<file path="src/rtl/spi_ram_responder.sv">
// SPI mode-0 slave that models a 23LC512-style serial SRAM backed by an internal byte array.
// It accepts READ (0x03) and WRITE (0x02) with sequential bursts. All SPI pins are oversampled on clk.
module spi_ram_responder #(
  parameter int unsigned ADDR_BITS     = 16,
  parameter int unsigned MEM_ADDR_BITS = 8
) (
  input  logic                     clk,
  input  logic                     rstn,
  input  logic                     spi_select,
  input  logic                     spi_clk,
  input  logic                     spi_mosi,
  output logic                     spi_miso,
  output logic                     spi_miso_oe,
  output logic                     active,
  output logic                     cmd_error,
  input  logic [MEM_ADDR_BITS-1:0] dbg_addr,
  output logic [7:0]               dbg_data
);

  localparam int unsigned DEPTH    = 1 << MEM_ADDR_BITS;
  localparam int unsigned ACW      = $clog2(ADDR_BITS);
  localparam logic [7:0]  OP_WRITE = 8'h02;
  localparam logic [7:0]  OP_READ  = 8'h03;

  typedef enum logic [2:0] {IDLE, CMD, ADDR, WRITE_DATA, READ_DATA, IGNORE} state_t;

  state_t                 state;
  logic [1:0]             sel_sync, sck_sync, mosi_sync;
  logic                   sel_d, sck_d;
  logic [7:0]             shift_in, shift_out;
  logic [2:0]             bit_cnt;
  logic [ACW-1:0]         addr_bit_cnt;
  logic [ADDR_BITS-1:0]   addr;
  logic                   is_read, fall_armed;
  logic [7:0]             mem [DEPTH];

  logic                   mosi, sck_rise, sck_fall, cs_high, cs_fall, byte_done, mem_we;
  logic [7:0]             byte_in, rd_first, rd_next;
  logic [ADDR_BITS-1:0]   addr_shifted, addr_inc;

  assign mosi         = mosi_sync[1];
  assign cs_high      = sel_sync[1];
  assign sck_rise     = sck_sync[1] & ~sck_d;
  assign sck_fall     = ~sck_sync[1] & sck_d;
  assign cs_fall      = ~sel_sync[1] & sel_d;
  assign byte_in      = {shift_in[6:0], mosi};
  assign byte_done    = sck_rise && (bit_cnt == 3'd7);
  assign addr_shifted = {addr[ADDR_BITS-2:0], mosi};
  assign addr_inc     = addr + ADDR_BITS'(1);
  assign rd_first     = mem[addr_shifted[MEM_ADDR_BITS-1:0]];
  assign rd_next      = mem[addr_inc[MEM_ADDR_BITS-1:0]];
  assign mem_we       = (state == WRITE_DATA) && !cs_high && byte_done;
  assign dbg_data     = mem[dbg_addr];

  // Two-flop synchronizers plus one delayed copy for edge detection
  always_ff @(posedge clk or negedge rstn) begin
    if (!rstn) begin
      sel_sync  <= 2'b11;
      sck_sync  <= 2'b00;
      mosi_sync <= 2'b00;
      sel_d     <= 1'b1;
      sck_d     <= 1'b0;
    end else begin
      sel_sync  <= {sel_sync[0], spi_select};
      sck_sync  <= {sck_sync[0], spi_clk};
      mosi_sync <= {mosi_sync[0], spi_mosi};
      sel_d     <= sel_sync[1];
      sck_d     <= sck_sync[1];
    end
  end

  // Protocol FSM; CS high overrides everything and drops any partial byte
  always_ff @(posedge clk or negedge rstn) begin
    if (!rstn) begin
      state        <= IDLE;
      shift_in     <= 8'h00;
      shift_out    <= 8'h00;
      bit_cnt      <= 3'd0;
      addr_bit_cnt <= '0;
      addr         <= '0;
      is_read      <= 1'b0;
      fall_armed   <= 1'b0;
      spi_miso     <= 1'b0;
      spi_miso_oe  <= 1'b0;
      active       <= 1'b0;
      cmd_error    <= 1'b0;
    end else if (cs_high) begin
      state       <= IDLE;
      bit_cnt     <= 3'd0;
      fall_armed  <= 1'b0;
      spi_miso    <= 1'b0;
      spi_miso_oe <= 1'b0;
      active      <= 1'b0;
    end else begin
      active <= 1'b1;
      if (sck_rise && state != IDLE) begin
        shift_in <= byte_in;
        bit_cnt  <= bit_cnt + 3'd1;
      end
      case (state)
        IDLE: begin
          if (cs_fall) begin
            state        <= CMD;
            cmd_error    <= 1'b0;
            bit_cnt      <= 3'd0;
            addr_bit_cnt <= '0;
          end
        end
        CMD: begin
          if (byte_done) begin
            if (byte_in == OP_WRITE || byte_in == OP_READ) begin
              state   <= ADDR;
              is_read <= (byte_in == OP_READ);
            end else begin
              state     <= IGNORE;
              cmd_error <= 1'b1;
            end
          end
        end
        ADDR: begin
          if (sck_rise) begin
            addr         <= addr_shifted;
            addr_bit_cnt <= addr_bit_cnt + ACW'(1);
            if (addr_bit_cnt == ACW'(ADDR_BITS - 1)) begin
              if (is_read) begin
                state       <= READ_DATA;
                shift_out   <= rd_first;
                spi_miso    <= rd_first[7];
                spi_miso_oe <= 1'b1;
                fall_armed  <= 1'b0;
              end else begin
                state <= WRITE_DATA;
              end
            end
          end
        end
        WRITE_DATA: begin
          if (byte_done) addr <= addr_inc;
        end
        READ_DATA: begin
          // The fall that trails the last address bit is not a data fall
          if (sck_rise) begin
            fall_armed <= 1'b1;
          end else if (sck_fall && fall_armed) begin
            fall_armed <= 1'b0;
            if (bit_cnt == 3'd0) begin
              addr      <= addr_inc;
              shift_out <= rd_next;
              spi_miso  <= rd_next[7];
            end else begin
              shift_out <= {shift_out[6:0], 1'b0};
              spi_miso  <= shift_out[6];
            end
          end
        end
        default: ;
      endcase
    end
  end

  // Storage is deliberately outside the reset domain so contents survive rstn
  always_ff @(posedge clk) begin
    if (mem_we) mem[addr[MEM_ADDR_BITS-1:0]] <= byte_in;
  end

endmodule
</file>
<file path="config.mk">
export PLATFORM = ihp-sg13g2
export DESIGN_NAME = spi_ram_responder
export DESIGN_NICKNAME = d
export VERILOG_FILES = /design/src/rtl/spi_ram_responder.sv
export SDC_FILE = /design/constraint.sdc
export NUM_CORES = 2
export LEC_CHECK = 0
export BUFFER_PORTS_ARGS = -buffer_cell sg13g2_buf_2
export CELL_PAD_IN_SITES_DETAIL_PLACEMENT = 1
export CELL_PAD_IN_SITES_GLOBAL_PLACEMENT = 2
export CORE_UTILIZATION = 44
export CTS_BUF_LIST = sg13g2_buf_4 sg13g2_buf_8 sg13g2_buf_16
export CTS_CLUSTER_DIAMETER = 100
export DETAILED_ROUTE_END_ITERATION = 10
export PLACE_DENSITY = 0.8
export SLEW_MARGIN = 10
export SYNTH_ARGS = -nofsm -noshare
export SYNTH_HDL_FRONTEND = slang
export SYNTH_SLANG_ARGS = --single-unit
</file>
<file path="constraint.sdc">
create_clock -name clk -period 1.67 [get_ports clk]
set_input_delay 0.0835 -clock clk [delete_from_list [all_inputs] [get_ports clk]]
set_output_delay 0.0835 -clock clk [all_outputs]
set_load 0.02 [all_outputs]
</file>
# Yosys cells after proc, flatten, opt, wreduce, memory -nomap -nowiden
# Memories as Yosys holds them, arrays and structs flattened.
# Cells that the tools add are included.
[totals]
out_inout_bits = 12
elab_cells = 138
mem_bits_rw = 2048
in_bits = 13
memories = 1
reg_bits = 54
[memory_table]
columns = ["memory", "words", "width", "read_ports", "rd_ports_with_merged_regs", "write_ports", "line", "rtl"]
rows = [
  ["mem", 256, 8, 3, 0, 1, "35", "logic [7:0] mem [DEPTH];"],
]
[op_classes]
n_reduce_logical = 30
bitwise = 6
n_addsub = 3
n_eq_ne = 26
mux = 55
[op_table]
columns = ["cell", "count"]
rows = [
  ["$mux W16", 5],
  ["$pmux W16 S3", 1],
  ["$mux W7", 6],
  ["$mux W3", 11],
  ["$mux W1", 24],
  ["$ne A3 B3 Y1 const B", 7],
  ["$ne A2 B2 Y1 const B", 10],
  ["$add A16 B1 Y16 const B", 1],
  ["$eq A8 B2 Y1 const B", 2],
  ["$reduce_and A5 Y1", 3],
  ["$pmux W7 S2", 1],
  ["$reduce_and A7 Y1", 2],
  ["$reduce_bool A2 Y1", 7],
  ["$reduce_and A4 Y1", 3],
  ["$pmux W3 S3", 1],
  ["$reduce_bool A3 Y1", 3],
  ["$mux W4", 2],
  ["$pmux W4 S2", 1],
  ["$eq A3 B2 Y1 const B", 2],
  ["$eq A3 B3 Y1 const B", 2],
  ["$logic_not A3 Y1", 2],
  ["$pmux W1 S2", 3],
  ["$reduce_and A6 Y1", 1],
  ["$logic_and A1 B1 Y1", 5],
  ["11 further kinds", 15],
]

# Longest topological paths before layout
[depth]
word_depth = 7
mapped_depth = 16
depth_no_buf = 9

# Least setup slack after synthesis
# Ideal clock, no wire load.
[synth_path]
path_type = "register -> register"
from = "register sck_sync[1]"
to = "memory mem[8][1]"
n_path_buf = 7
t_arrival_ps = 1651
setup_ps = 118
stages_incl_launch_ff = 16
required_time_ps = 1552
setup_slack_ps = -99
period_less_slack_ps = 1769
cell_sequence = "dfrbpq_1 nor2b_2 buf_8 and3_2 buf_8 and3_2 buf_8 and3_2 buf_8 nand2_2 nor3_2 buf_8 buf_16 nand2_2 buf_8 mux2_1"
[synth_between]
elab_chain_cells = 5
[synth_lines]
columns = ["item", "line", "rtl"]
rows = [
  ["start, declared", "28", "logic [1:0] sel_sync, sck_sync, mosi_sync;"],
  ["start signal, assigned", "65", "sck_sync <= {sck_sync[0], spi_clk};"],
  ["$and A1 B1 Y1", "43", "assign sck_rise = sck_sync[1] & ~sck_d;"],
  ["$logic_and A1 B1 Y1", "47", "assign byte_done = sck_rise && (bit_cnt == 3'd7);"],
  ["$logic_and A1 B1 Y1", "52", "assign mem_we = (state == WRITE_DATA) && !cs_high && byte_done;"],
  ["$mux W1", "163", "if (mem_we) mem[addr[MEM_ADDR_BITS-1:0]] <= byte_in;"],
  ["$mux W1 (implied by the code)", "163", ""],
  ["end, declared", "35", ""],
]
# Every way passes these cells.

# Worst setup path after layout
[layout_path]
from = "register addr[1]"
to = "register shift_out[0]"
[layout_between]
elab_chain_cells = 6
elab_cells_between_ends = 9
classes_between = "1 x add/sub; 7 x mux; 1 x memory"
[layout_lines]
columns = ["item", "line", "rtl"]
rows = [
  ["start, declared", "33", "logic [ADDR_BITS-1:0] addr;"],
  ["start signal, assigned", "122", "addr <= addr_shifted;"],
  ["start signal, assigned", "138", "if (byte_done) addr <= addr_inc;"],
  ["start signal, assigned", "147", "addr <= addr_inc;"],
  ["$add A16 B1 Y16", "49", "assign addr_inc = addr + ADDR_BITS'(1);"],
  ["$mem_v2 Z256 W8 *", "--", ""],
  ["$mux W7", "146", "if (bit_cnt == 3'd0) begin"],
  ["$mux W7", "144", "end else if (sck_fall && fall_armed) begin"],
  ["$mux W7", "142", "if (sck_rise) begin"],
  ["$pmux W7 S2 *", "100", "case (state)"],
  ["end signal, assigned", "127", "shift_out <= rd_first;"],
  ["end signal, assigned", "148", "shift_out <= rd_next;"],
  ["end signal, assigned", "151", "shift_out <= {shift_out[6:0], 1'b0};"],
  ["end, declared", "30", "logic [7:0] shift_in, shift_out;"],
]
# Every way passes the cells marked *; elsewhere a longest branch is shown, timed or not. The select of a mux whose other input is x is not followed.
# A chain may end at the register's enable or synchronous reset.

==> impl_metrics.env <==
export IMPL_fin_crit_sh=1.47
export IMPL_root_buffer="buf_16"
export IMPL_synth_area_per_cell_um2=23.1
export IMPL_hpwl_mm=596
export IMPL_hold_start="sel_sync[0]"
export IMPL_avgRoutedWirePerCell_um=54.4
export IMPL_netlist_area_um2=256000
export IMPL_fmax_ghz=0.407
export IMPL_layout_commonest_cell="tiehi"
export IMPL_first_pass_iters=5
export IMPL_synth_seq_area_share=0.401
export IMPL_clock_path_buffers=4
export IMPL_die_height_um=797
export IMPL_critPathKind="flip-flop to flip-flop"
export IMPL_drc=0
export IMPL_cts_buffers=334
export IMPL_wl_mm=762
export IMPL_tightest_slew_ps=534
export IMPL_power_density_nw_per_um2=443
export IMPL_ff_latch_area_um2=103000
export IMPL_cts_tree="built"
export IMPL_cap_violations=0
export IMPL_critPathLaunchType="flip-flop"
export IMPL_core_area_um2=579000
export IMPL_route_metal4_wl_mm=46.1
export IMPL_violations="max-fanout violations, negative setup slack"
export IMPL_layout_common_cells="tiehi, dfrbpq_1, mux2_1"
export IMPL_crit_required_ps=2060
export IMPL_setup_viol=2068
export IMPL_first_global_vias=104000
export IMPL_first_iter_violations=8508
export IMPL_synth_area_leaders="dfrbpq_1, mux4_1, mux2_1"
export IMPL_cts_sinks=2094
export IMPL_status="finished with violations"
export IMPL_ys_warn_count=1
export IMPL_grt_metal3_usage=0.241
export IMPL_holdWs_ps=199
export IMPL_drive_gt1_frac=0.196
export IMPL_fin_tns_setup_ps=-465170
export IMPL_taps=0
export IMPL_fillCellCount=33400
export IMPL_grt_pass1_wl_mm=1040
export IMPL_startpoint="addr[1]"
export IMPL_fin_skew_ps=33.4
export IMPL_ant_nets=0
export IMPL_finalCriticalPeriod_ps=2450
export IMPL_ys_ff_latch=2094
export IMPL_worstPathArrival_ps=2850
export IMPL_area_delta_synth_final_pct=20.8
export IMPL_grtUsagemetal2=0.343
export IMPL_synthFlopType="dfrbpq_1"
export IMPL_vias=102000
export IMPL_fin_area_um2=309000
export IMPL_antenna_found_initial=10
export IMPL_gr_max_usage_layer="Metal2"
export IMPL_preCtsSetupSlack_ps=-1370
export IMPL_die_x_um=797
export IMPL_wl_metal3_mm=340
export IMPL_synth_top_area_frac=0.401
export IMPL_pin_count=25
export IMPL_gp_congestion=0.604
export IMPL_ir_drop_uv=24600
export IMPL_worstHoldPathType="flip-flop to flip-flop"
export IMPL_h_tree_depth=6
export IMPL_clock_latency_ps=520
export IMPL_die_area_um2=636000
export IMPL_maxSlewHeadroom=0.787
export IMPL_use_metal4=0.0150
export IMPL_r2r_start="addr[1]"
export IMPL_rows=201
export IMPL_io_buffers=24
export IMPL_multi_input_area_um2=123000
export IMPL_grt_max_degree=17
export IMPL_fin_nets=14000
export IMPL_drv_slew=0
export IMPL_crit_path_end_kind="flip-flop"
export IMPL_p_leak_nw=18200
export IMPL_synth_top_area_cell="dfrbpq_1"
export IMPL_finalHoldViolations=0
export IMPL_vias_per_cell=7.26
export IMPL_setup_slack_ps=-784
export IMPL_metal2Wirelength_mm=372
export IMPL_drv_fanout=4
export IMPL_rsz0062_at_grt="true"
export IMPL_syn_instance_count=11100
export IMPL_worstPathMaxFanout=8
export IMPL_start_util=0.442
export IMPL_path_clk_slew_ps=30
export IMPL_grt_total_usage=0.148
export IMPL_synth_distinct_cells=40
export IMPL_grt_overflow=0
export IMPL_place_area_um2=282000
## metrics by stage
step                      utilization  cells  power, mW
after CTS                       0.529  13900        136
after global placement          0.488  13400       84.6
after detailed placement        0.488  13400       84.9
final                           0.534  14000        137
after global routing            0.534  14000        139
after floorplan                     -  13100       80.5
## state kept, by name, summed over array words and instances (netlist names), 2 cells and up
| signal | count |
|---|---|
| sck_sync | 2 |
| shift_out | 7 |
| mosi_sync | 2 |
| state | 3 |
| shift_in | 7 |
| mem | 2048 |
| addr | 8 |
| addr_bit_cnt | 4 |
| sel_sync | 2 |
| bit_cnt | 3 |
## per-layer routing
metal / vias up / part of all wire
Metal4: 158 / 0.060
Metal2: 50800 / 0.49
Metal5: - / 0.0050
Metal3: 3997 / 0.45
Metal1: 46800 / -
## final timing paths
path,endpoint,slack [ps],cells past startpoint
worst max-delay path,shift_out[0],-780,13
worst min register to register,sel_sync[1],200,0
worst min-delay path,sel_sync[1],200,0
min in group asynchronous,addr[7],270,2
max in group asynchronous,bit_cnt[2],910,4
worst max register to register,shift_out[0],-780,13
## cell type report
type	instances	share of cell area
inverter	27	0.000599
timing repair buffer	3716	0.163
antenna	2	0.0000352
tie	2048	0.0481
clock buffer	391	0.0574
clock inverter	9	0.000206
sequential	2094	0.333
multi-input combinational	5731	0.398
## kinds of logic after synthesis
family | synth area share
mux | 0.408
buf+inv | 0.123
flops | 0.401
simple gates | 0.0406
compound gates | 0.0267
xor+xnor | 0.000567
other cells | 0.0000284
## timing repair
action	in CTS	in global routing
hold endpoints to repair	15	0
setup endpoints to repair	2065	2077
hold buffers	7	0
gates resized for setup	661	302
pin swaps	108	70
gates cloned	0	0
setup buffers	149	130
## cell usage after synthesis, drive strengths merged, types with 34 or more instances
library cell and count:
and2 34, mux2 2010, nor2 242, a22oi 78
dfrbpq 2094, buf 3216, nand2 636, a21oi 128
nor2b 39, a221oi 47, nand3 57, mux4 1785
nor3 84, nand2b 44, o21ai 431
## critical path, stage by stage (launching register included)
cell	delay, ps
dfrbpq_2	210
buf_8	90
buf_16	90
buf_16	100
buf_16	80
buf_2	150
mux4_1	300
mux4_1	240
a221oi_1	460
buf_4	240
nand4_1	100
nor2b_1	100
a22oi_1	100
o21ai_1	60
## where the power goes
| part | switching, mW | internal [mW] | total (mW) |
|---|---|---|---|
| Sequential | 0.0499 | 68.0 | 68.0 |
| Clock | 17.5 | 33.9 | 51.5 |
| Combinational | 6.69 | 10.5 | 17.2 |
(Power assumes the default switching activity.)
